The PDK used here is ASAP7 with modified .lib files: the timing, capacitance and power values were changed, while the .lef, .gds and wire RC files are unchanged. All results below are for the modified .lib, and differ from what the original PDK gives.

==> src/rtl/itrx_aib_phy_tx_lane_array.sv <==
// ---------------------------------------------------------------------------
// itrx_aib_phy_tx_lane_array
//
// TX lane array for an AIB-style PHY. Each logical channel captures a
// rising-phase and a falling-phase bit on ilaunch_clk and presents them as
// the clock-high / clock-low pad values (DDR), or repeats the rising-phase
// bit on both phases (SDR). A clock-forward test pattern can replace all
// synchronous data, and any channel can be switched to an async bypass.
// NCH channels are steered onto NCH+1 pads; one pad can be skipped for
// redundancy. A remap runs a QUIESCE -> REMAP -> SETTLE sequence during
// which every pad is held at 0, so the steering never changes while data
// is on the wire.
//
// Ports
//   ilaunch_clk  launch clock (only clock)
//   tx_rst       asynchronous active-high reset
//   tx_en        sync path enable (0 clears the capture registers)
//   ddr_mode     1 = DDR, 0 = SDR
//   pat_en       clock-forward test pattern enable
//   idat0/idat1  rising/falling-phase channel data
//   async_data   async bypass data, used where idat_selb[c] = 1
//   idat_selb    per-channel async select
//   redn_req     single-cycle remap request, redn_idx = failed pad index
//                (>= NCH disengages redundancy)
//   pad_hi/lo    per-pad values for clock-high / clock-low phase
//   redn_engage  per-pad shift select (pad j carries channel j-1)
//   redn_busy    remap sequence in progress
//   fsm_state    NORMAL=0, QUIESCE=1, REMAP=2, SETTLE=3
// ---------------------------------------------------------------------------
module itrx_aib_phy_tx_lane_array #(
    parameter int NCH  = 20,
    parameter int QCNT = 4,
    parameter int IW   = $clog2(NCH + 1)
) (
    input  logic           ilaunch_clk,
    input  logic           tx_rst,
    input  logic           tx_en,
    input  logic           ddr_mode,
    input  logic           pat_en,
    input  logic [NCH-1:0] idat0,
    input  logic [NCH-1:0] idat1,
    input  logic [NCH-1:0] async_data,
    input  logic [NCH-1:0] idat_selb,
    input  logic           redn_req,
    input  logic [IW-1:0]  redn_idx,
    output logic [NCH:0]   pad_hi,
    output logic [NCH:0]   pad_lo,
    output logic [NCH:0]   redn_engage,
    output logic           redn_busy,
    output logic [1:0]     fsm_state
);

    typedef enum logic [1:0] {
        ST_NORMAL  = 2'd0,
        ST_QUIESCE = 2'd1,
        ST_REMAP   = 2'd2,
        ST_SETTLE  = 2'd3
    } state_t;

    localparam logic [3:0]    CNT_INIT = 4'(QCNT - 1);
    // Index value meaning "no pad skipped".
    localparam logic [IW-1:0] IDX_OFF  = IW'(NCH);

    state_t         state_q, state_d;
    logic [3:0]     cnt_q, cnt_d;
    logic [IW-1:0]  pend_q, pend_d;
    logic [IW-1:0]  act_q, act_d;
    logic [NCH-1:0] q0_q, q0_d;
    logic [NCH-1:0] q1_q, q1_d;
    logic           tgl_q, tgl_d;
    logic           busy_q, busy_d;

    logic [NCH-1:0] sync_hi, sync_lo;
    logic [NCH-1:0] ch_hi, ch_lo;
    logic [NCH:0]   ext_hi, ext_lo, sh_hi, sh_lo;
    logic [NCH:0]   engage;
    logic [NCH:0]   map_hi, map_lo;

    // Next-state logic: capture path, pattern toggle, remap sequencer.
    always_comb begin
        q0_d    = tx_en ? idat0 : '0;
        q1_d    = tx_en ? idat1 : '0;
        tgl_d   = pat_en ? ~tgl_q : 1'b0;
        state_d = state_q;
        cnt_d   = cnt_q;
        pend_d  = pend_q;
        act_d   = act_q;
        unique case (state_q)
            ST_NORMAL: begin
                // The index is latched here so later redn_idx changes are inert.
                if (redn_req) begin
                    state_d = ST_QUIESCE;
                    cnt_d   = CNT_INIT;
                    pend_d  = redn_idx;
                end
            end
            ST_QUIESCE: begin
                if (cnt_q == 4'd0) state_d = ST_REMAP;
                else               cnt_d   = cnt_q - 4'd1;
            end
            ST_REMAP: begin
                act_d   = pend_q;
                state_d = ST_SETTLE;
                cnt_d   = CNT_INIT;
            end
            ST_SETTLE: begin
                if (cnt_q == 4'd0) state_d = ST_NORMAL;
                else               cnt_d   = cnt_q - 4'd1;
            end
            default: state_d = ST_NORMAL;
        endcase
        busy_d = (state_d != ST_NORMAL);
    end

    always_ff @(posedge ilaunch_clk or posedge tx_rst) begin
        if (tx_rst) begin
            state_q <= ST_NORMAL;
            cnt_q   <= '0;
            pend_q  <= IDX_OFF;
            act_q   <= IDX_OFF;
            q0_q    <= '0;
            q1_q    <= '0;
            tgl_q   <= 1'b0;
            busy_q  <= 1'b0;
        end else begin
            state_q <= state_d;
            cnt_q   <= cnt_d;
            pend_q  <= pend_d;
            act_q   <= act_d;
            q0_q    <= q0_d;
            q1_q    <= q1_d;
            tgl_q   <= tgl_d;
            busy_q  <= busy_d;
        end
    end

    // Channel values, then channel-to-pad steering.
    always_comb begin
        if (pat_en) begin
            sync_hi = ddr_mode ? '1 : {NCH{tgl_q}};
            sync_lo = ddr_mode ? '0 : {NCH{tgl_q}};
        end else begin
            sync_hi = q0_q;
            sync_lo = ddr_mode ? q1_q : q0_q;
        end
        ch_hi = (idat_selb & async_data) | (~idat_selb & sync_hi);
        ch_lo = (idat_selb & async_data) | (~idat_selb & sync_lo);

        // ext: pad j carries channel j (spare pad reads 0).
        // sh:  pad j carries channel j-1 (pad 0 reads 0).
        ext_hi = {1'b0, ch_hi};
        ext_lo = {1'b0, ch_lo};
        sh_hi  = {ch_hi, 1'b0};
        sh_lo  = {ch_lo, 1'b0};

        for (int j = 0; j <= NCH; j++) begin
            engage[j] = (act_q < IDX_OFF) && (IW'(j) > act_q);
            if (IW'(j) == act_q) begin
                map_hi[j] = 1'b0;
                map_lo[j] = 1'b0;
            end else if (engage[j]) begin
                map_hi[j] = sh_hi[j];
                map_lo[j] = sh_lo[j];
            end else begin
                map_hi[j] = ext_hi[j];
                map_lo[j] = ext_lo[j];
            end
        end

        // All pads, async ones included, are quiet for the whole remap window.
        if (state_q != ST_NORMAL) begin
            pad_hi = '0;
            pad_lo = '0;
        end else begin
            pad_hi = map_hi;
            pad_lo = map_lo;
        end
    end

    assign redn_engage = engage;
    assign redn_busy   = busy_q;
    assign fsm_state   = state_q;

endmodule

==> config.mk <==
export PLATFORM = asap7
export DESIGN_NAME = itrx_aib_phy_tx_lane_array
export DESIGN_NICKNAME = d
export VERILOG_FILES = /design/src/rtl/itrx_aib_phy_tx_lane_array.sv
export SDC_FILE = /design/constraint.sdc
export NUM_CORES = 1
export LEC_CHECK = 0
export ABC_AREA = 1
export BUFFER_PORTS_ARGS = -buffer_cell BUFx3_ASAP7_75t_R
export CAP_MARGIN = 20
export CORE_UTILIZATION = 55
export CORNER = TC
export DETAILED_ROUTE_END_ITERATION = 16
export PLACE_DENSITY = 0.93
export SYNTH_ARGS = -nofsm -noshare
export SYNTH_HDL_FRONTEND = slang
export SYNTH_SLANG_ARGS = --single-unit
export TC_NLDM_LIB_FILES = /design/modified/asap7sc7p5t_AO_RVT_TT_nldm_211120.lib /design/modified/asap7sc7p5t_INVBUF_RVT_TT_nldm_220122.lib /design/modified/asap7sc7p5t_OA_RVT_TT_nldm_211120.lib /design/modified/asap7sc7p5t_SIMPLE_RVT_TT_nldm_211120.lib /design/modified/asap7sc7p5t_SEQ_RVT_TT_nldm_220123.lib
==> constraint.sdc <==
# times in ps, capacitances in fF
create_clock -name ilaunch_clk -period 365 [get_ports ilaunch_clk]
set_input_delay 73 -clock ilaunch_clk [delete_from_list [all_inputs] [get_ports ilaunch_clk]]
set_output_delay 73 -clock ilaunch_clk [all_outputs]
set_load 0.5 [all_outputs]
==> asap7_excerpts/config.mk <==
# Excerpt of asap7/config.mk
# A value set with ?= is a default, which the design's own settings replace.
export DONT_USE_CELLS          = *x1p*_ASAP7* *xp*_ASAP7*
export DONT_USE_CELLS          += SDF* ICG*
export PLACE_DENSITY ?= 0.60
export MIN_ROUTING_LAYER       ?= M2
export MIN_CLK_ROUTING_LAYER   ?= M4
export MAX_ROUTING_LAYER       ?= M7
==> asap7_excerpts/tech.lef <==
# Excerpt of asap7/lef/asap7_tech_1x_201209.lef
LAYER M2
  TYPE ROUTING ;
  DIRECTION HORIZONTAL ;
  WIDTH 0.018 ;
  PITCH 0.045 0.036 ;
END M2
LAYER M3
  TYPE ROUTING ;
  DIRECTION VERTICAL ;
  PITCH 0.036 ;
  WIDTH 0.018 ;
END M3
LAYER M4
  TYPE ROUTING ;
  DIRECTION HORIZONTAL ;
  PITCH 0.048 ;
  WIDTH 0.024 ;
END M4
LAYER M5
  TYPE ROUTING ;
  DIRECTION VERTICAL ;
  PITCH 0.048 ;
  WIDTH 0.024 ;
END M5
LAYER M6
  TYPE ROUTING ;
  DIRECTION HORIZONTAL ;
  PITCH 0.064 ;
  WIDTH 0.032 ;
END M6
LAYER M7
  TYPE ROUTING ;
  DIRECTION VERTICAL ;
  PITCH 0.064 ;
  WIDTH 0.032 ;
  TYPE ROUTING ;
  DIRECTION VERTICAL ;
END M7
# Excerpt of asap7/lef/asap7sc7p5t_28_R_1x_220121a.lef
SITE asap7sc7p5t
  CLASS CORE ;
  SIZE 0.054 BY 0.270 ;
END asap7sc7p5t
==> asap7_excerpts/setRC.tcl <==
# Excerpt of asap7/setRC.tcl
# kohm/um and fF/um, for estimates until the routed wires are extracted.
set_layer_rc -layer M2 -resistance 4.62311E-02 -capacitance 1.84542E-01
set_layer_rc -layer M3 -resistance 3.63251E-02 -capacitance 1.53955E-01
set_layer_rc -layer M4 -resistance 2.03083E-02 -capacitance 1.89434E-01
set_layer_rc -layer M5 -resistance 1.93005E-02 -capacitance 1.71593E-01
set_layer_rc -layer M6 -resistance 1.18619E-02 -capacitance 1.76146E-01
set_layer_rc -layer M7 -resistance 1.25311E-02 -capacitance 1.47030E-01
set_wire_rc -signal -resistance 3.23151E-02 -capacitance 1.73323E-01
set_wire_rc -clock -resistance 5.13971E-02 -capacitance 1.44549E-01
==> asap7_excerpts/modified/cells.lib <==
/* modified .lib: these are not the original PDK's values */
/* Excerpt of the modified library that the flow read. Cells: for some kinds of gate, the type with
   the most instances after synthesis of the first run. Some cells of the worst setup path after
   layout of the first run are included. Delay tables are given for some arcs of that path, cut to
   the rows and columns near its slews and loads. Further tables are examples, with their first few
   index points only. All files have the units and conditions of the first. Other cells, attributes
   and tables are omitted. */
/* /design/modified/asap7sc7p5t_AO_RVT_TT_nldm_211120.lib (modified) */
library (asap7sc7p5t_AO_RVT_TT_nldm_211120) {
  delay_model : table_lookup;
  capacitive_load_unit (1,ff);
  leakage_power_unit : "1pW";
  time_unit : "1ps";
  voltage_unit : "1V";
  input_threshold_pct_fall : 50;
  input_threshold_pct_rise : 50;
  nom_voltage : 0.7;
  output_threshold_pct_fall : 50;
  output_threshold_pct_rise : 50;
  slew_lower_threshold_pct_fall : 10;
  slew_lower_threshold_pct_rise : 10;
  slew_upper_threshold_pct_fall : 90;
  slew_upper_threshold_pct_rise : 90;
  lu_table_template (delay_template_7x7_x1) {
    variable_1 : input_net_transition;
    variable_2 : total_output_net_capacitance;
  }
  cell (AO21x1_ASAP7_75t_R) {
    area : 0.08748;
    leakage_power () {
      value : 124.973;
    }
    pin (Y) {
      direction : output;
      function : "(A1 * A2) + (B)";
      timing () {
        related_pin : "A1";
        timing_sense : positive_unate;
        timing_type : combinational;
        cell_rise (delay_template_7x7_x1) {
          index_1 ("5, 10");
          index_2 ("0.72, 1.44");
          values ( \
            "25.7476, 30.8012", \
            "27.4585, 32.5096" \
          );
        }
      }
    }
    pin (A1) {
      direction : input;
      capacitance : 0.556025;
      rise_capacitance : 0.556025;
      fall_capacitance : 0.547479;
    }
    pin (A2) {
      direction : input;
      capacitance : 0.57002;
      rise_capacitance : 0.57002;
      fall_capacitance : 0.56961;
    }
    pin (B) {
      direction : input;
      capacitance : 0.570737;
      rise_capacitance : 0.56451;
      fall_capacitance : 0.570737;
    }
  }
}
/* /design/modified/asap7sc7p5t_INVBUF_RVT_TT_nldm_220122.lib (modified) */
library (asap7sc7p5t_INVBUF_RVT_TT_nldm_211120) {
  lu_table_template (delay_template_7x7_x1) {
    variable_1 : input_net_transition;
    variable_2 : total_output_net_capacitance;
  }
  cell (BUFx2_ASAP7_75t_R) {
    area : 0.0729;
    leakage_power () {
      value : 87.3126;
    }
    pin (Y) {
      direction : output;
      function : "A";
    }
    pin (A) {
      direction : input;
      capacitance : 0.379338;
      rise_capacitance : 0.379338;
      fall_capacitance : 0.379303;
    }
  }
  cell (BUFx6f_ASAP7_75t_R) {
    area : 0.1458;
    pin (Y) {
      direction : output;
      function : "A";
      timing () {
        related_pin : "A";
        timing_sense : positive_unate;
        timing_type : combinational;
        cell_rise (delay_template_7x7_x1) {
          index_1 ("10, 20, 40");
          index_2 ("2.88, 5.76");
          values ( \
            "22.4953, 25.8059", \
            "27.0239, 30.3211", \
            "33.8531, 37.2513" \
          );
        }
      }
    }
    pin (A) {
      direction : input;
      capacitance : 0.854038;
      rise_capacitance : 0.8532;
      fall_capacitance : 0.854038;
    }
  }
  cell (INVx1_ASAP7_75t_R) {
    area : 0.04374;
    leakage_power () {
      value : 34.788;
    }
    pin (Y) {
      direction : output;
      function : "!A";
    }
    pin (A) {
      direction : input;
      capacitance : 0.595131;
      rise_capacitance : 0.595131;
      fall_capacitance : 0.594861;
    }
  }
  cell (INVx2_ASAP7_75t_R) {
    area : 0.05832;
    pin (Y) {
      direction : output;
      function : "!A";
      timing () {
        related_pin : "A";
        timing_sense : negative_unate;
        timing_type : combinational;
        cell_fall (delay_template_7x7_x1) {
          index_1 ("20, 40, 80, 160");
          index_2 ("1.44, 2.88, 5.76");
          values ( \
            "8.34773, 11.2903, 15.7528", \
            "10.9618, 15.029, 21.0814", \
            "14.3023, 19.9283, 28.3972", \
            "18.4378, 26.2195, 37.765" \
          );
        }
      }
    }
    pin (A) {
      direction : input;
      capacitance : 1.1451;
      rise_capacitance : 1.1451;
      fall_capacitance : 1.14395;
    }
  }
}
/* /design/modified/asap7sc7p5t_OA_RVT_TT_nldm_211120.lib (modified) */
library (asap7sc7p5t_OA_RVT_TT_nldm_211120) {
  lu_table_template (delay_template_7x7_x1) {
    variable_1 : input_net_transition;
    variable_2 : total_output_net_capacitance;
  }
  cell (OAI21x1_ASAP7_75t_R) {
    area : 0.11664;
    leakage_power () {
      value : 133.081;
    }
    pin (Y) {
      direction : output;
      function : "(!A1 * !A2) + (!B)";
      timing () {
        related_pin : "A1";
        timing_sense : negative_unate;
        timing_type : combinational;
        cell_rise (delay_template_7x7_x1) {
          index_1 ("5, 10");
          index_2 ("0.72, 1.44");
          values ( \
            "14.2576, 18.1903", \
            "16.3511, 20.3233" \
          );
        }
      }
    }
    pin (A1) {
      direction : input;
      capacitance : 1.07903;
      rise_capacitance : 1.07903;
      fall_capacitance : 1.06414;
    }
    pin (A2) {
      direction : input;
      capacitance : 0.923922;
      rise_capacitance : 0.923922;
      fall_capacitance : 0.923849;
    }
    pin (B) {
      direction : input;
      capacitance : 1.21317;
      rise_capacitance : 1.21109;
      fall_capacitance : 1.21317;
    }
  }
}
/* /design/modified/asap7sc7p5t_SIMPLE_RVT_TT_nldm_211120.lib (modified) */
library (asap7sc7p5t_SIMPLE_RVT_TT_nldm_211120) {
  lu_table_template (delay_template_7x7_x1) {
    variable_1 : input_net_transition;
    variable_2 : total_output_net_capacitance;
  }
  power_lut_template (power_template_7x7_x1) {
    variable_1 : input_transition_time;
    variable_2 : total_output_net_capacitance;
  }
  cell (AND2x2_ASAP7_75t_R) {
    area : 0.08748;
    leakage_power () {
      value : 92.8673;
    }
    pin (Y) {
      direction : output;
      function : "(A * B)";
      internal_power () {
        related_pin : "B";
        rise_power (power_template_7x7_x1) {
          index_1 ("5, 10");
          index_2 ("1.44, 2.88");
          values ( \
            "0.141829, 0.148249", \
            "0.139089, 0.14544" \
          );
        }
      }
    }
    pin (A) {
      direction : input;
      capacitance : 0.526825;
      rise_capacitance : 0.526825;
      fall_capacitance : 0.512412;
    }
    pin (B) {
      direction : input;
      capacitance : 0.573691;
      rise_capacitance : 0.573367;
      fall_capacitance : 0.573691;
    }
  }
  cell (AND3x2_ASAP7_75t_R) {
    area : 0.10206;
    pin (Y) {
      direction : output;
      function : "(A * B * C)";
      timing () {
        related_pin : "C";
        timing_sense : positive_unate;
        timing_type : combinational;
        cell_rise (delay_template_7x7_x1) {
          index_1 ("20, 40");
          index_2 ("1.44, 2.88, 5.76");
          values ( \
            "25.9194, 29.4237, 35.2602", \
            "28.5587, 32.103, 37.9497" \
          );
        }
      }
    }
    pin (A) {
      direction : input;
      capacitance : 0.643599;
      rise_capacitance : 0.642191;
      fall_capacitance : 0.643599;
    }
    pin (B) {
      direction : input;
      capacitance : 0.600377;
      rise_capacitance : 0.600377;
      fall_capacitance : 0.587912;
    }
    pin (C) {
      direction : input;
      capacitance : 0.636684;
      rise_capacitance : 0.636684;
      fall_capacitance : 0.623334;
    }
  }
  cell (NAND2x1_ASAP7_75t_R) {
    area : 0.08748;
    leakage_power () {
      value : 74.8131;
    }
    pin (Y) {
      direction : output;
      function : "(!A) + (!B)";
      internal_power () {
        related_pin : "B";
        rise_power (power_template_7x7_x1) {
          index_1 ("5, 10");
          index_2 ("0.72, 1.44");
          values ( \
            "0.174506, 0.181447", \
            "0.16764, 0.173079" \
          );
        }
      }
    }
    pin (A) {
      direction : input;
      capacitance : 0.712932;
      rise_capacitance : 0.712932;
      fall_capacitance : 0.686859;
    }
    pin (B) {
      direction : input;
      capacitance : 0.713038;
      rise_capacitance : 0.711967;
      fall_capacitance : 0.713038;
    }
  }
  cell (NAND2x2_ASAP7_75t_R) {
    area : 0.1458;
    pin (Y) {
      direction : output;
      function : "(!A) + (!B)";
      timing () {
        related_pin : "B";
        timing_sense : negative_unate;
        timing_type : combinational;
        cell_rise (delay_template_7x7_x1) {
          index_1 ("10, 20, 40");
          index_2 ("1.44, 2.88, 5.76");
          values ( \
            "10.8098, 14.013, 20.1835", \
            "14.1233, 17.7653, 23.9415", \
            "18.8846, 23.7787, 31.5862" \
          );
        }
      }
    }
    pin (A) {
      direction : input;
      capacitance : 1.38388;
      rise_capacitance : 1.38388;
      fall_capacitance : 1.33023;
    }
    pin (B) {
      direction : input;
      capacitance : 1.46845;
      rise_capacitance : 1.46746;
      fall_capacitance : 1.46845;
    }
  }
  cell (NOR2x1_ASAP7_75t_R) {
    area : 0.08748;
    leakage_power () {
      value : 83.7041;
    }
    pin (Y) {
      direction : output;
      function : "(!A * !B)";
    }
    pin (A) {
      direction : input;
      capacitance : 0.851156;
      rise_capacitance : 0.819182;
      fall_capacitance : 0.851156;
    }
    pin (B) {
      direction : input;
      capacitance : 0.864603;
      rise_capacitance : 0.864603;
      fall_capacitance : 0.862503;
    }
  }
  cell (NOR2x2_ASAP7_75t_R) {
    area : 0.1458;
    pin (Y) {
      direction : output;
      function : "(!A * !B)";
      timing () {
        related_pin : "B";
        timing_sense : negative_unate;
        timing_type : combinational;
        cell_rise (delay_template_7x7_x1) {
          index_1 ("40, 80");
          index_2 ("1.44, 2.88, 5.76");
          values ( \
            "18.829, 24.3899, 33.2593", \
            "23.9326, 31.5724, 43.6359" \
          );
        }
      }
    }
    pin (A) {
      direction : input;
      capacitance : 1.64117;
      rise_capacitance : 1.58324;
      fall_capacitance : 1.64117;
    }
    pin (B) {
      direction : input;
      capacitance : 1.74321;
      rise_capacitance : 1.74321;
      fall_capacitance : 1.73699;
    }
  }
  cell (OR2x2_ASAP7_75t_R) {
    area : 0.08748;
    leakage_power () {
      value : 99.1228;
    }
    pin (Y) {
      direction : output;
      function : "(A) + (B)";
    }
    pin (A) {
      direction : input;
      capacitance : 0.380038;
      rise_capacitance : 0.371594;
      fall_capacitance : 0.380038;
    }
    pin (B) {
      direction : input;
      capacitance : 0.390573;
      rise_capacitance : 0.390573;
      fall_capacitance : 0.389669;
    }
  }
  cell (OR3x1_ASAP7_75t_R) {
    area : 0.08748;
    pin (Y) {
      direction : output;
      function : "(A) + (B) + (C)";
      timing () {
        related_pin : "A";
        timing_sense : positive_unate;
        timing_type : combinational;
        cell_fall (delay_template_7x7_x1) {
          index_1 ("5, 10, 20");
          index_2 ("1.44, 2.88, 5.76");
          values ( \
            "28.4602, 34.2219, 44.1894", \
            "29.4699, 35.2132, 45.2059", \
            "32.2456, 37.982, 47.9818" \
          );
        }
      }
    }
    pin (A) {
      direction : input;
      capacitance : 0.443632;
      rise_capacitance : 0.443632;
      fall_capacitance : 0.442059;
    }
    pin (B) {
      direction : input;
      capacitance : 0.414797;
      rise_capacitance : 0.406307;
      fall_capacitance : 0.414797;
    }
    pin (C) {
      direction : input;
      capacitance : 0.415011;
      rise_capacitance : 0.40573;
      fall_capacitance : 0.415011;
    }
  }
  cell (TIEHIx1_ASAP7_75t_R) {
    area : 0.04374;
    leakage_power () {
      value : 0.57871;
    }
    pin (H) {
      direction : output;
      function : "1";
    }
  }
  cell (XOR2x2_ASAP7_75t_R) {
    area : 0.16038;
    leakage_power () {
      value : 272.796;
    }
    pin (Y) {
      direction : output;
      function : "(A * !B) + (!A * B)";
      timing () {
        related_pin : "A";
        timing_sense : positive_unate;
        timing_type : combinational;
        when : "!B";
        cell_rise (delay_template_7x7_x1) {
          index_1 ("5, 10, 20");
          index_2 ("1.44, 2.88, 5.76");
          values ( \
            "19.7097, 23.0524, 28.7812", \
            "20.7419, 24.0823, 29.811", \
            "22.6557, 25.9805, 31.6892" \
          );
        }
      }
    }
    pin (A) {
      direction : input;
      capacitance : 0.782711;
      rise_capacitance : 0.713275;
      fall_capacitance : 0.782711;
    }
    pin (B) {
      direction : input;
      capacitance : 0.826226;
      rise_capacitance : 0.826226;
      fall_capacitance : 0.819686;
    }
  }
}
/* /design/modified/asap7sc7p5t_SEQ_RVT_TT_nldm_220123.lib (modified) */
library (asap7sc7p5t_SEQ_RVT_TT_nldm_220123) {
  lu_table_template (delay_template_7x7) {
    variable_1 : input_net_transition;
    variable_2 : total_output_net_capacitance;
  }
  power_lut_template (passive_power_template_7x1) {
    variable_1 : input_transition_time;
  }
  cell (DFFASRHQNx1_ASAP7_75t_R) {
    area : 0.37908;
    leakage_power () {
      value : 317.411;
    }
    pin (QN) {
      direction : output;
      function : "IQN";
      timing () {
        related_pin : "CLK";
        timing_sense : non_unate;
        timing_type : rising_edge;
        cell_fall (delay_template_7x7) {
          index_1 ("20, 40");
          index_2 ("5.76, 11.52");
          values ( \
            "86.5951, 108.433", \
            "92.3235, 114.176" \
          );
        }
      }
    }
    pin (CLK) {
      direction : input;
      capacitance : 0.481415;
      rise_capacitance : 0.481415;
      fall_capacitance : 0.47954;
      internal_power () {
        when : "(!D * !RESETN * !SETN * !QN)";
        rise_power (passive_power_template_7x1) {
          index_1 ("5, 10");
          values ( \
            "0.261674, 0.258826" \
          );
        }
      }
    }
    pin (D) {
      direction : input;
      capacitance : 0.584146;
      rise_capacitance : 0.584146;
      fall_capacitance : 0.581105;
    }
    pin (RESETN) {
      direction : input;
      capacitance : 0.769382;
      rise_capacitance : 0.769382;
      fall_capacitance : 0.766817;
    }
    pin (SETN) {
      direction : input;
      capacitance : 1.12263;
      rise_capacitance : 1.12033;
      fall_capacitance : 1.12263;
    }
    ff (IQN,IQNN) {
      clear : "!SETN";
      clocked_on : "CLK";
      next_state : "!D";
      preset : "!RESETN";
    }
  }
}
Results with the modified .lib:
* Yosys cells after proc, flatten, opt, wreduce, memory -nomap -nowiden
Cells that the tools add are included.
** Operators by class
- Order comparisons :: 21
- Multiplexer cells :: 99
- Reductions and logical operators :: 28
- Eq/ne operators :: 25
- Bitwise gates (word level) :: 7
- Add/subtract/negate cells :: 1
** Operators with widths (number)
- $mux 20 :: 7
- $mux 1 :: 83
- $and 20x20->20 :: 3
- $mux 21 :: 2
- $eq 4x5->1 const A :: 8
- $gt 4x5->1 const A :: 8
- $or 20x20->20 :: 2
- $eq 5x5->1 const A :: 5
- $gt 5x5->1 const A :: 5
- $eq 3x5->1 const A :: 4
- $gt 3x5->1 const A :: 4
- $logic_and 1x1->1 :: 20
- $not 20->20 :: 1
- $pmux 4 s3 :: 1
- $eq 2x5->1 const A :: 2
- $gt 2x5->1 const A :: 2
- $mux 4 :: 2
- $pmux 2 s4 :: 1
- $mux 2 :: 3
- $eq 1x5->1 const A :: 1
- $gt 1x5->1 const A :: 1
- $logic_not 5->1 :: 1
- $lt 5x5->1 const B :: 1
- $eq 2x2->1 const B :: 2
- 9 further kinds :: 12
** Storage, ports and cells
- Output and inout bits :: 66
- Logic and storage cells :: 189
- Bits in registers :: 58

* Logic depth before layout (Yosys ltp)
Gate-level depths: netlist of the first run.
- Word-level depth :: 7
- Mapped depth :: 10

* Worst setup path before layout of the first run
Ideal clock, no wire load.
- Kind :: input-to-output
- From :: in pat_en
- To :: out pad_lo[17]
- Stages :: 10
- Arrival :: 237.2 ps
- Path slack :: 54.8 ps
- Path buffers :: 2
- Cells stage by stage :: BUFx4f > INVx1 > BUFx4f > NAND3x1 > NAND2x1 > NAND2x1 > NAND2x1 > NAND2x2 > NAND2x1 > AND2x4
** Between the ends
- Cells in the longest elaborated chain, start to end :: 6
** RTL lines
- start, declared :: line 39 : input logic pat_en,
- $mux 20 :: line 139 : if (pat_en) begin
- $and 20x20->20 :: line 147 : ch_lo = (idat_selb & async_data) | (~idat_selb & sync_lo);
- $or 20x20->20 :: line 147
- $mux 1 :: line 161 : end else if (engage[j]) begin
- $mux 1 :: line 158 : if (IW'(j) == act_q) begin
- $mux 21 :: line 171 : if (state_q != ST_NORMAL) begin
- end, declared :: line 47 : output logic [NCH:0] pad_lo,
Every way passes these cells.

* Final worst setup path of the first run
- From :: reg act_q[1]
- To :: out pad_hi[15]
** Between the ends
- Cells in the longest elaborated chain, start to end :: 5
** RTL lines
- start, declared :: line 67 : logic [IW-1:0] act_q, act_d;
- start signal, assigned :: line 129 : act_q <= act_d;
- $lt 5x5->1 / $gt 4x5->1 (equally long branches) :: line 157 : engage[j] = (act_q < IDX_OFF) && (IW'(j) > act_q);
- $logic_and 1x1->1 :: line 157
- $mux 1 :: line 161
- $mux 1 (*) :: line 158
- $mux 21 (*) :: line 171
- end, declared :: line 46 : output logic [NCH:0] pad_hi,
Every way passes the cells marked *; elsewhere a longest branch is shown, timed or not.

* Cells and area after synthesis of the first run, for the excerpt's cell types
** Cells by type
- NAND2x1 :: number 177, total area 15.484 µm²
- DFFASRHQNx1 :: number 58, total area 21.987 µm²
- AND2x2 :: number 58, total area 5.074 µm²
- INVx1 :: number 46, total area 2.012 µm²
- OR2x2 :: number 24, total area 2.100 µm²
- OAI21x1 :: number 16, total area 1.866 µm²
- BUFx2 :: number 16, total area 1.166 µm²
- NOR2x1 :: number 12, total area 1.050 µm²
- AO21x1 :: number 11, total area 0.962 µm²
- INVx2 :: number 8, total area 0.467 µm²
- AND3x2 :: number 7, total area 0.714 µm²
- NOR2x2 :: number 5, total area 0.729 µm²
- BUFx6f :: number 3, total area 0.437 µm²
- NAND2x2 :: number 3, total area 0.437 µm²
- OR3x1 :: number 3, total area 0.262 µm²
- XOR2x2 :: number 1, total area 0.160 µm²
- TIEHIx1 :: number 1, total area 0.044 µm²
- types not in the excerpt (16) :: number 160, total area 20.150 µm²
- all cells :: number 609, total area 75.102 µm²

* Worst setup path after layout of the first run, arc by arc
Loads are pin plus wire capacitance. Wire resistance can move a delay away from a plain table lookup.
** Launch
- Kind :: reg-to-output
- Clock arrival at the launching flip-flop :: 83.4 ps
** Arc by arc
- DFFASRHQNx1 :: arc CLK to QN, transitions rise to fall, wire delay to the input 0.0 ps, slew at the input 29.7 ps, fanout 6, load 6.93 fF, cell delay 93.2 ps, output arrival 176.7 ps
- NOR2x2 :: arc B to Y, transitions fall to rise, wire delay to the input 1.2 ps, slew at the input 67.4 ps, fanout 3, load 3.67 fF, cell delay 32.2 ps, output arrival 210.1 ps
- INVx2 :: arc A to Y, transitions rise to fall, wire delay to the input 0.2 ps, slew at the input 40.7 ps, fanout 4, load 3.52 fF, cell delay 16.3 ps, output arrival 226.6 ps
- OR3x1 :: arc A to Y, transitions fall to fall, wire delay to the input 0.5 ps, slew at the input 19.3 ps, fanout 2, load 2.21 fF, cell delay 35.0 ps, output arrival 262.2 ps
- NAND2x2 :: arc B to Y, transitions fall to rise, wire delay to the input 0.2 ps, slew at the input 21.8 ps, fanout 3, load 3.45 fF, cell delay 19.4 ps, output arrival 281.7 ps
- INVx2 :: arc A to Y, transitions rise to fall, wire delay to the input 0.3 ps, slew at the input 24.0 ps, fanout 2, load 1.58 fF, cell delay 9.1 ps, output arrival 291.2 ps
- NAND3x1 :: arc A to Y, transitions fall to rise, wire delay to the input 0.1 ps, slew at the input 9.8 ps, fanout 1, load 0.85 fF, cell delay 12.4 ps, output arrival 303.7 ps
- AND3x2 :: arc C to Y, transitions rise to rise, wire delay to the input 0.1 ps, slew at the input 25.2 ps, fanout 1, load 1.37 fF, cell delay 26.4 ps, output arrival 330.2 ps
- BUFx6f :: arc A to Y, transitions rise to rise, wire delay to the input 0.2 ps, slew at the input 11.8 ps, fanout 1, load 1.05 fF, cell delay 21.2 ps, output arrival 351.5 ps
** End of the path
- Arrival :: 351.7 ps
- Data required time :: 292.0 ps
- Path slack :: -59.7 ps

Results with the modified .lib:
==> impl_metrics.csv, run 1 <==
group,metric,value,unit
synth,async_flop_share,100,%
sta,maxSlewViolCount,0,
sta,setup_violations,52,
floorplanning,dieArea,187,µm²
setup_path,timing.rr.end,"cnt_q[1]",
worst_hold_path,hold_path_depth,2,
finish,utilization,76.3,%
detailed_routing,vias,6042,
power_and_ir_drop,p_switching,0.000397,W
setup_path,rr_startpoint,"fsm_state[0]",
setup_path,end_kind,"output port",
worst_hold_path,hp-start,"idat1[2]",
floorplanning,die_y,13.7,µm
clock_network,clock-sinks,58,
clock_network,clk_pin_slew,30,ps
global_route,grt_max_degree,59,
finish,drive_gt1_share,43.4,%
run,drv_cap,0,
power_and_ir_drop,combinationalPowerShare,60.1,%
clock_network,cts_tree,"built",
synth,yosys-top-cells-count,"177 x NAND2x1, 64 x NAND3x1, 58 x AND2x2, 58 x DFFASRHQNx1, 46 x INVx1",
setup_path,cp_common_cell,"INVx2",
synth,yosysSeqAreaShare,29.3,%
synth,synth.most_common_cell,"NAND2x1",
status,failed_checks,"setup timing",
setup_path,setup.worst_path.class,"reg -> out",
setup_path,r2r_slack,116,ps
detailed_routing,ant_nets,0,
detailed_routing,routed_via_density,6.44,
setup_path,critPathMaxStageDelay,93,ps
detailed_routing,route.m4.wl,216,µm
synth,syn_area,75.1,µm²
synth,avgSynthCellArea,0.123,µm²
placed_design,placed_cell_area,92.4,µm²
setup_path,critPathRequiredTime,292,ps
power_and_ir_drop,switching_share,41.0,%
setup_path,worstSetupStartpointType,"flip-flop",
sta,finalCriticalPeriod,425,ps
detailed_routing,m2Wirelength,536,µm
worst_hold_path,hold_end,"q1_q[2]",
synth,synthTopCellsByArea,"DFFASRHQNx1 29%, NAND2x1 21%, NAND3x1 14%",
global_route,globalRoute.totalOverflow,0,
sta,hold_violations,0,
sta,finClkSkew,4.46,ps
sta,tns,-2036,ps
finish,area_growth,33.8,%
power_and_ir_drop,p_leak,65.9,nW
placed_design,place.port_buffers,155,
finish,final_cell_area,101,µm²
synth,synth-seq-cells,58,
sta,fmax,2350,MHz
floorplanning,start_util,57.0,%
detailed_routing,drtIter0Drc,72,
finish,final_nets,940,
synth,synth_ff_type,"DFFASRHQNx1",
synth,synth_top_cell_by_area,"DFFASRHQNx1",
sta,max_slew_margin,29.0,%
power_and_ir_drop,power_density,9640,nW/µm²
synth,yosys.area.top_type_share,29.3,%
sta,tightest_slew,227,ps
power_and_ir_drop,seqPwrFrac,22.3,%
detailed_routing,wl_m3,969,µm
clock_network,clock_latency,84,ps
global_route,grt_pass1_wl,2820,µm
sta,fin_ws,-59.7,ps
synth,synth-warning-count,1,
setup_path,cpLargestDelayFamily,"simple AND/OR/NAND/NOR gates",
global_route,grt_usage,11.5,%
global_route,grt_pass1_vias,5921,
sta,rsz0062_at_grt,"true",
finish,antennaDiodeCount,0,
clock_network,cts_max_level,3,
synth,ys_types,33,
floorplanning,top_level_ports,157,
detailed_routing,wire_per_inst,1.95,µm
floorplanning,core,132,µm²
setup_path,crit_arrival,352,ps
floorplanning,rows,42,
detailed_routing,firstDrtPassIters,6,
clock_network,cts-root-buf,"BUFx4",
power_and_ir_drop,peakVddDrop,4.09,mV
placed_design,gp_congestion,0.606,
status,outcome,"finished with violations",
placed_design,dp_hpwl,1430,µm
sta,post-route-period-util,116,%
power_and_ir_drop,p_clk_share,17.6,%
setup_path,path_cells,"NOR2x2, INVx2, OR3x1, NAND2x2, INVx2, NAND3x1, AND3x2, BUFx6f",
power_and_ir_drop,power.internal,0.000572,W
clock_network,cts.path.max_buffers,2,
floorplanning,die_width,13.7,µm
synth,synthCells,609,
setup_path,cpMaxStageDelayCell,"DFFASRHQNx1",
clock_network,cts_made_buffers,9,
detailed_routing,wirelength,1830,µm
setup_path,path_max_fanout,6,
detailed_routing,drc,0,
finish,fillCellCount,570,
setup_path,cp_num_buf_inv,3,
worst_hold_path,hold_class,"in -> reg",
setup_path,r2r_cells,7,
## stage by stage
| step | instances | total power [W] | worst slack [ps] | hold slack, ps |
|---|---|---|---|---|
| after floorplan | 666 | 0.000615 | 54.8 | 62.4 |
| after global placement | 888 | 0.000705 | -5.31 | 63.0 |
| after detailed placement | 888 | 0.000717 | -10.2 | 64.2 |
| after CTS | 921 | 0.000944 | -52.7 | 1.76 |
| after global routing | 938 | 0.00100 | -66.8 | 0.00615 |
| final | 938 | 0.000968 | -59.7 | 4.25 |
## layer usage
layer,up-vias,share of wire [%],track usage (%)
M7,-,0,0
M6,0,0,0
M5,0,5.9,4.86
M4,122,12,4.76
M3,452,53,25.7
M2,3141,29,20.8
M1,2327,-,-
## worst register-to-register path: cells and delay by family, from the launching register on
kind	cells	stage delay [ps]
flops	1	69
buf+inv	1	36
simple gates	5	99
compound gates	1	30
## worst max-delay path by stage
stage | from | endpoint | slack [ps] | depth (start not counted)
final | act_q[1] | pad_hi[15] | -60 | 8
after global routing | act_q[1] | pad_hi[9] | -67 | 6
after CTS | act_q[1] | pad_hi[15] | -53 | 8
after detailed placement | ddr_mode | pad_lo[17] | -10 | 11
after global placement | ddr_mode | pad_lo[17] | -5 | 11
after floorplan | pat_en | pad_lo[17] | 55 | 10
## what timing repair did
action                                 4_1_cts  5_1_grt
setup buffers                               16        3
hold buffers                                 0       14
setup endpoints to repair                   56       54
gates cloned                                 1        0
pin swaps                                   25       12
gates resized for setup                     28       11
endpoints found under the hold margin        0       14
## power groups by stage
stage,combinational (W),clock [W],sequential (W)
2_1_floorplan,0.000409,0,0.000207
3_3_place_gp,0.000470,0,0.000234
3_5_place_dp,0.000481,0,0.000236
4_1_cts,0.000557,0.000171,0.000215
5_1_grt,0.000604,0.000177,0.000218
6_report,0.000582,0.000170,0.000216
## layout make-up
type	instances	area, µm²	share of cell area, %
tap	84	2.45	2.44
tie	59	2.58	2.57
inverter	61	3.24	3.22
sequential	58	22.0	21.9
clock buffer	14	2.29	2.28
clock inverter	2	0.160	0.160
multi-input combinational	456	47.2	46.9
timing repair buffer	204	20.6	20.5
## flip-flops by register name, summed over array words and instances (netlist names)
signal	flops
pend_q	5
cnt_q	4
redn_busy	1
q1_q	20
fsm_state	2
q0_q	20
act_q	5
tgl_q	1
## cell families (layout without fill, tap and decap cells)
kind of cell,Yosys count,count (layout),share of synthesized area (%)
and+or+nand+nor,407,407,55.1
other,2,59,0.116
DFF,58,58,29.3
AOI/OAI and AO/OA,48,48,6.72
xor gates and xnor gates,1,1,0.214
buffers and inverters,93,281,8.60
## placed cells by master, fill, tap and decap left out, drive strengths merged
cell,instances
TIELO,1
AND4,1
NAND3,64
INV,63
NOR2,17
BUF,218
AND3,53
NAND2,180
OAI21,16
AO21,12
OA21,15
OR4,1
OR3,3
TIEHI,58
XOR2,1
AOI21,5
AND2,64
OR2,24
DFFASRHQN,58
(Power assumes the default switching activity.)
==> run 2, diff against run 1 <==
==> constraint.sdc (replaced) <==
# times in ps, capacitances in fF
create_clock -name ilaunch_clk -period 365 [get_ports ilaunch_clk]
set_input_delay 18.25 -clock ilaunch_clk [delete_from_list [all_inputs] [get_ports ilaunch_clk]]
set_output_delay 18.25 -clock ilaunch_clk [all_outputs]
set_load 0.5 [all_outputs]
Results with the modified .lib:
==> impl_metrics.csv, run 2 (synthesis results as in run 1) <==
group,metric,value,unit
global_route,grt_pass1_vias,6671,
sta,max_slew_margin,48.5,%
setup_path,end_kind,"output port",
worst_hold_path,hp-start,"pat_en",
power_and_ir_drop,power.internal,0.000538,W
finish,area_growth,40.5,%
clock_network,cts.path.max_buffers,2,
setup_path,r2r_cells,5,
global_route,grt_pass1_wl,3220,µm
detailed_routing,wirelength,2070,µm
sta,rsz0062_at_grt,"true",
detailed_routing,drc,0,
power_and_ir_drop,peakVddDrop,4.33,mV
power_and_ir_drop,p_switching,0.000394,W
detailed_routing,wl_m3,1100,µm
clock_network,cts_tree,"built",
power_and_ir_drop,p_clk_share,16.2,%
detailed_routing,m2Wirelength,612,µm
clock_network,cts_made_buffers,9,
floorplanning,rows,42,
sta,finClkSkew,3.64,ps
global_route,grt_max_degree,41,
finish,reg.largest.list,"q0_q: 20 flops, q1_q: 20 flops",
sta,maxSlewViolCount,0,
finish,antennaDiodeCount,0,
worst_hold_path,hold_class,"in -> reg",
finish,final_common_cell,"NAND2x1",
power_and_ir_drop,switching_share,42.2,%
status,failed_checks,"setup timing",
worst_hold_path,hold_end,"tgl_q",
clock_network,cts-root-buf,"BUFx4",
sta,tightest_slew,165,ps
floorplanning,die_width,13.7,µm
power_and_ir_drop,power_density,8830,nW/µm²
finish,final_cell_mix,"176 x NAND2x1, 152 x BUFx3, 135 x BUFx2",
sta,fmax,2590,MHz
finish,final_nets,1047,
power_and_ir_drop,combinationalPowerShare,60.6,%
floorplanning,top_level_ports,157,
floorplanning,core,132,µm²
sta,finalCriticalPeriod,386,ps
sta,holdWs,3.09,ps
detailed_routing,firstDrtPassIters,4,
placed_design,place.port_buffers,155,
sta,fin_ws,-20.6,ps
placed_design,dp_hpwl,1400,µm
sta,post-route-period-util,106,%
status,outcome,"finished with violations",
setup_path,cpMaxStageDelayCell,"DFFASRHQNx1",
setup_path,critPathRequiredTime,347,ps
detailed_routing,route.m4.wl,238,µm
clock_network,clk_pin_slew,29,ps
clock_network,clock_latency,85,ps
global_route,grt_usage,13.3,%
global_route,globalRoute.totalOverflow,0,
finish,drive_gt1_share,48.9,%
detailed_routing,routed_via_density,6.42,
floorplanning,dieArea,187,µm²
sta,setup_violations,25,
power_and_ir_drop,seqPwrFrac,23.2,%
run,drv_cap,0,
clock_network,cts_max_level,3,
power_and_ir_drop,p_leak,66.6,nW
sta,hold_violations,0,
setup_path,setup.worst_path.class,"reg -> out",
detailed_routing,vias,6711,
worst_hold_path,hold_path_depth,3,
setup_path,path_max_fanout,5,
placed_design,dp_cells,878,
detailed_routing,wire_per_inst,1.98,µm
placed_design,gp_congestion,0.606,
floorplanning,die_y,13.7,µm
setup_path,r2r_slack,112,ps
setup_path,path_cells,"BUFx6f, AND3x1, INVx4, AND2x4, INVx4, OR2x2, AND3x1, BUFx3",
setup_path,timing.rr.end,"act_q[3]",
setup_path,worstSetupStartpointType,"flip-flop",
finish,fin_cells,1045,
detailed_routing,ant_nets,0,
detailed_routing,drtIter0Drc,126,
setup_path,cpLargestDelayFamily,"simple AND/OR/NAND/NOR gates",
setup_path,rr_startpoint,"fsm_state[0]",
clock_network,clock-sinks,58,
setup_path,crit_arrival,367,ps
finish,fillCellCount,511,
setup_path,critPathMaxStageDelay,90,ps
floorplanning,start_util,57.0,%
setup_path,cp_num_buf_inv,4,
==> run 2: worst reg2reg max path, stage delays in order, from the launching register on <==
cell and delay [ps]:
DFFASRHQNx1 72, BUFx6f 39, INVx2 14, NOR2x1 43, NAND2x1 31, OA21x2 37
==> run 2: worst max path at each step <==
stage / cells past startpoint / slack (ps) / to / start
2_1_floorplan: 7 / 120 / pad_lo[17] / act_q[4]
3_3_place_gp: 7 / 61 / pad_lo[17] / act_q[4]
3_5_place_dp: 7 / 52 / pad_lo[17] / act_q[4]
4_1_cts: 8 / -13 / pad_hi[9] / act_q[2]
5_1_grt: 8 / -30 / pad_hi[9] / act_q[2]
6_report: 8 / -21 / pad_hi[5] / act_q[2]
==> run 2: layout make-up <==
class / count / area (µm²) / share of cell area [%]
multi-input combinational: 456 / 46.7 / 44.2
timing repair buffer: 311 / 26.6 / 25.2
sequential: 58 / 22.0 / 20.8
inverter: 61 / 3.15 / 2.99
tie: 59 / 2.58 / 2.45
tap: 84 / 2.45 / 2.32
clock buffer: 13 / 1.79 / 1.70
clock inverter: 3 / 0.248 / 0.235
==> run 2: power groups by stage <==
stage / Combinational, W / Clock [W] / Sequential, W
finish: 0.000565 / 0.000151 / 0.000216
global route: 0.000588 / 0.000158 / 0.000218
CTS: 0.000530 / 0.000150 / 0.000219
detailed placement: 0.000460 / 0 / 0.000242
global placement: 0.000453 / 0 / 0.000240
floorplan: 0.000409 / 0 / 0.000207
==> run 2: repair_timing <==
item / CTS / global route
gates cloned: 0 / 4
pin swaps: 8 / 13
endpoints found under the setup margin: 37 / 32
gates resized for setup: 6 / 11
hold buffers: 134 / 0
setup buffers: 9 / 4
endpoints found under the hold margin: 76 / 0
==> run 2: stage by stage <==
| stage | setup WS (ps) | util, % | TNS (ps) | area [µm²] | total power (W) |
|---|---|---|---|---|---|
| after floorplan | 120 | - | 0 | 77.6 | 0.000615 |
| after global placement | 61.2 | 69.1 | 0 | 91.0 | 0.000693 |
| after detailed placement | 51.8 | 69.1 | 0 | 91.0 | 0.000702 |
| after CTS | -12.7 | 79.2 | -91.1 | 104 | 0.000900 |
| after global routing | -30.3 | 80.1 | -520 | 106 | 0.000964 |
| final | -20.6 | 80.1 | -214 | 106 | 0.000932 |
==> run 2: layer usage <==
metal	part of all wire, %	GRT usage, %
M6	0	0
M3	53	29.8
M5	6.0	5.77
M4	11	3.72
M7	0	0
M2	30	25.0
==> run 3, diff against run 2 <==
- ABC_AREA: 1 -> not set
- CORE_UTILIZATION: 55 -> 54
Results with the modified .lib:
==> impl_metrics.csv, run 3 <==
group,metric,value,unit
status,outcome,"finished with violations",
status,failed_checks,"setup timing",
worst_hold_path,hold_path_depth,3,
floorplanning,dieArea,170,µm²
floorplanning,die_width,13.0,µm
setup_path,timing.rr.end,"cnt_q[2]",
clock_network,clock_latency,86,ps
synth,synth.most_common_cell,"AND2x2",
placed_design,preCtsSetupSlack,21.3,ps
sta,setup_violations,40,
sta,post-route-period-util,117,%
finish,final_cell_mix,"151 x BUFx3, 135 x BUFx2, 72 x AND2x2",
setup_path,crit_arrival,409,ps
synth,syn_area,65.8,µm²
detailed_routing,wirelength,2180,µm
sta,finClkSkew,5.13,ps
clock_network,cts_tree,"built",
global_route,grt_pass1_wl,3340,µm
global_route,globalRoute.totalOverflow,0,
power_and_ir_drop,power_density,8210,nW/µm²
clock_network,cts-root-buf,"BUFx4",
worst_hold_path,hp-start,"pat_en",
detailed_routing,drtIter0Drc,197,
finish,drive_gt1_share,57.6,%
floorplanning,rows,40,
worst_hold_path,hold_class,"in -> reg",
detailed_routing,vias,6904,
sta,fmax,2340,MHz
synth,synth_ff_type,"DFFASRHQNx1",
setup_path,cpMaxStageDelayCell,"DFFASRHQNx1",
sta,tightest_slew,151,ps
detailed_routing,wire_per_inst,2.25,µm
sta,max_slew_margin,52.9,%
clock_network,clock-sinks,58,
synth,ys_types,39,
global_route,grt_pass1_vias,6788,
detailed_routing,firstDrtPassIters,5,
setup_path,rr_startpoint,"fsm_state[0]",
setup_path,r2r_cells,5,
setup_path,end_kind,"output port",
setup_path,critPathMaxStageDelay,79,ps
power_and_ir_drop,p_leak,67.6,nW
placed_design,gp_congestion,0.599,
synth,synthCells,539,
clock_network,clk_pin_slew,31,ps
finish,area_growth,47.7,%
detailed_routing,drc,0,
setup_path,worstSetupStartpointType,"flip-flop",
floorplanning,die_y,13.0,µm
global_route,grt_usage,15.7,%
placed_design,place.port_buffers,155,
setup_path,critPathRequiredTime,347,ps
synth,async_flop_share,100,%
synth,synth-seq-cells,58,
sta,finalCriticalPeriod,427,ps
synth,avgSynthCellArea,0.122,µm²
sta,hold_violations,0,
setup_path,path_cells,"INVx1, OA21x2, OR3x1, OA211x2, OA211x2, BUFx3",
floorplanning,core,118,µm²
synth,synth-warning-count,1,
setup_path,path_max_fanout,7,
clock_network,cts_made_buffers,9,
worst_hold_path,hold_end,"tgl_q",
clock_network,cts_max_level,3,
synth,yosys-top-cells-count,"72 x AND2x2, 70 x INVx1, 58 x DFFASRHQNx1",
finish,final_common_cell,"BUFx3",
finish,reg.largest.list,"q0_q: 20 flops, q1_q: 20 flops",
sta,maxSlewViolCount,0,
sta,rsz0062_at_grt,"true",
floorplanning,top_level_ports,157,
global_route,grt_max_degree,41,
detailed_routing,routed_via_density,7.12,
finish,antennaDiodeCount,0,
placed_design,dp_hpwl,1390,µm
synth,yosysSeqAreaShare,33.4,%
sta,tns,-1803,ps
placed_design,placed_cell_area,81.9,µm²
power_and_ir_drop,peakVddDrop,6.53,mV
floorplanning,start_util,55.6,%
run,drv_cap,0,
power_and_ir_drop,total_power,0.000798,W
finish,final_cell_area,97.2,µm²
synth,yosys.area.top_type_share,33.4,%
detailed_routing,ant_nets,0,
setup_path,r2r_slack,68,ps
setup_path,setup.worst_path.class,"reg -> out",
synth,synth_top_cell_by_area,"DFFASRHQNx1",
setup_path,cp_common_cell,"OA211x2",
synth,synthTopCellsByArea,"DFFASRHQNx1 33%, AND2x2 9.6%, NOR2x1 7.6%",
finish,final_nets,977,
sta,fin_ws,-62.3,ps
clock_network,cts.path.max_buffers,2,
==> run 3: through the flow <==
step	instances	hold slack [ps]	utilization, %
floorplan	596	21.3	-
global placement	801	41.7	69.2
detailed placement	801	41.8	69.2
CTS	967	4.56	81.6
global route	970	6.35	82.1
finish	970	11.1	82.1
==> run 3: layout make-up <==
type | count | area, µm²
multi-input combinational | 366 | 37.3
timing repair buffer | 317 | 27.5
sequential | 58 | 22.0
fill | 395 | 21.2
inverter | 75 | 3.46
tie | 59 | 2.58
tap | 80 | 2.33
clock buffer | 14 | 1.94
clock inverter | 1 | 0.0729
==> run 3: worst max path at each step <==
stage             start          to  slack (ps)  cells past startpoint
2_1_floorplan  act_q[3]  pad_hi[12]          65                      7
3_3_place_gp   act_q[4]  pad_hi[12]          28                      6
3_5_place_dp   act_q[4]  pad_hi[12]          21                      6
4_1_cts           tgl_q  pad_hi[12]         -53                      6
5_1_grt           tgl_q   pad_lo[2]         -70                      6
6_report          tgl_q  pad_hi[12]         -62                      6
==> run 3: power breakdown <==
part	switching, W	internal, W
registers	0.0000306	0.000184
clock network	0.0000704	0.0000818
logic	0.000205	0.000227
==> run 3: kinds of logic (layout without fill, tap and decap cells) <==
logic type	Yosys count	count (layout)	share of synthesized area, %
other cells	2	59	0.133
simple gates	209	210	28.4
compound gates	155	155	27.2
flops	58	58	33.4
xor+xnor	1	1	0.244
buf+inv	114	407	10.6
==> run 3: timing repair <==
action / CTS / global route
pin swaps: 23 / 9
gates resized for setup: 17 / 4
hold buffers: 135 / 0
hold endpoints to repair: 82 / 0
setup buffers: 14 / 3
setup endpoints to repair: 41 / 44
cloned: 2 / 0
==> run 3: worst max-delay path, delay by kind of cell, from the launching register on <==
family	cells	cell delay, ps
AO/OA/AOI/OAI	3	152
flip-flops	1	79
buffers and inverters	2	56
AND/OR/NAND/NOR	1	36
==> run 3: per-layer routing <==
layer / global-route usage, % / vias up / wire length (µm)
M1: - / 2432 / -
M2: 29.5 / 3503 / 551
M3: 33.9 / 787 / 1110
M4: 5.98 / 182 / 338
M5: 7.52 / 0 / 185
M6: 0 / 0 / 0
M7: 0 / - / 0
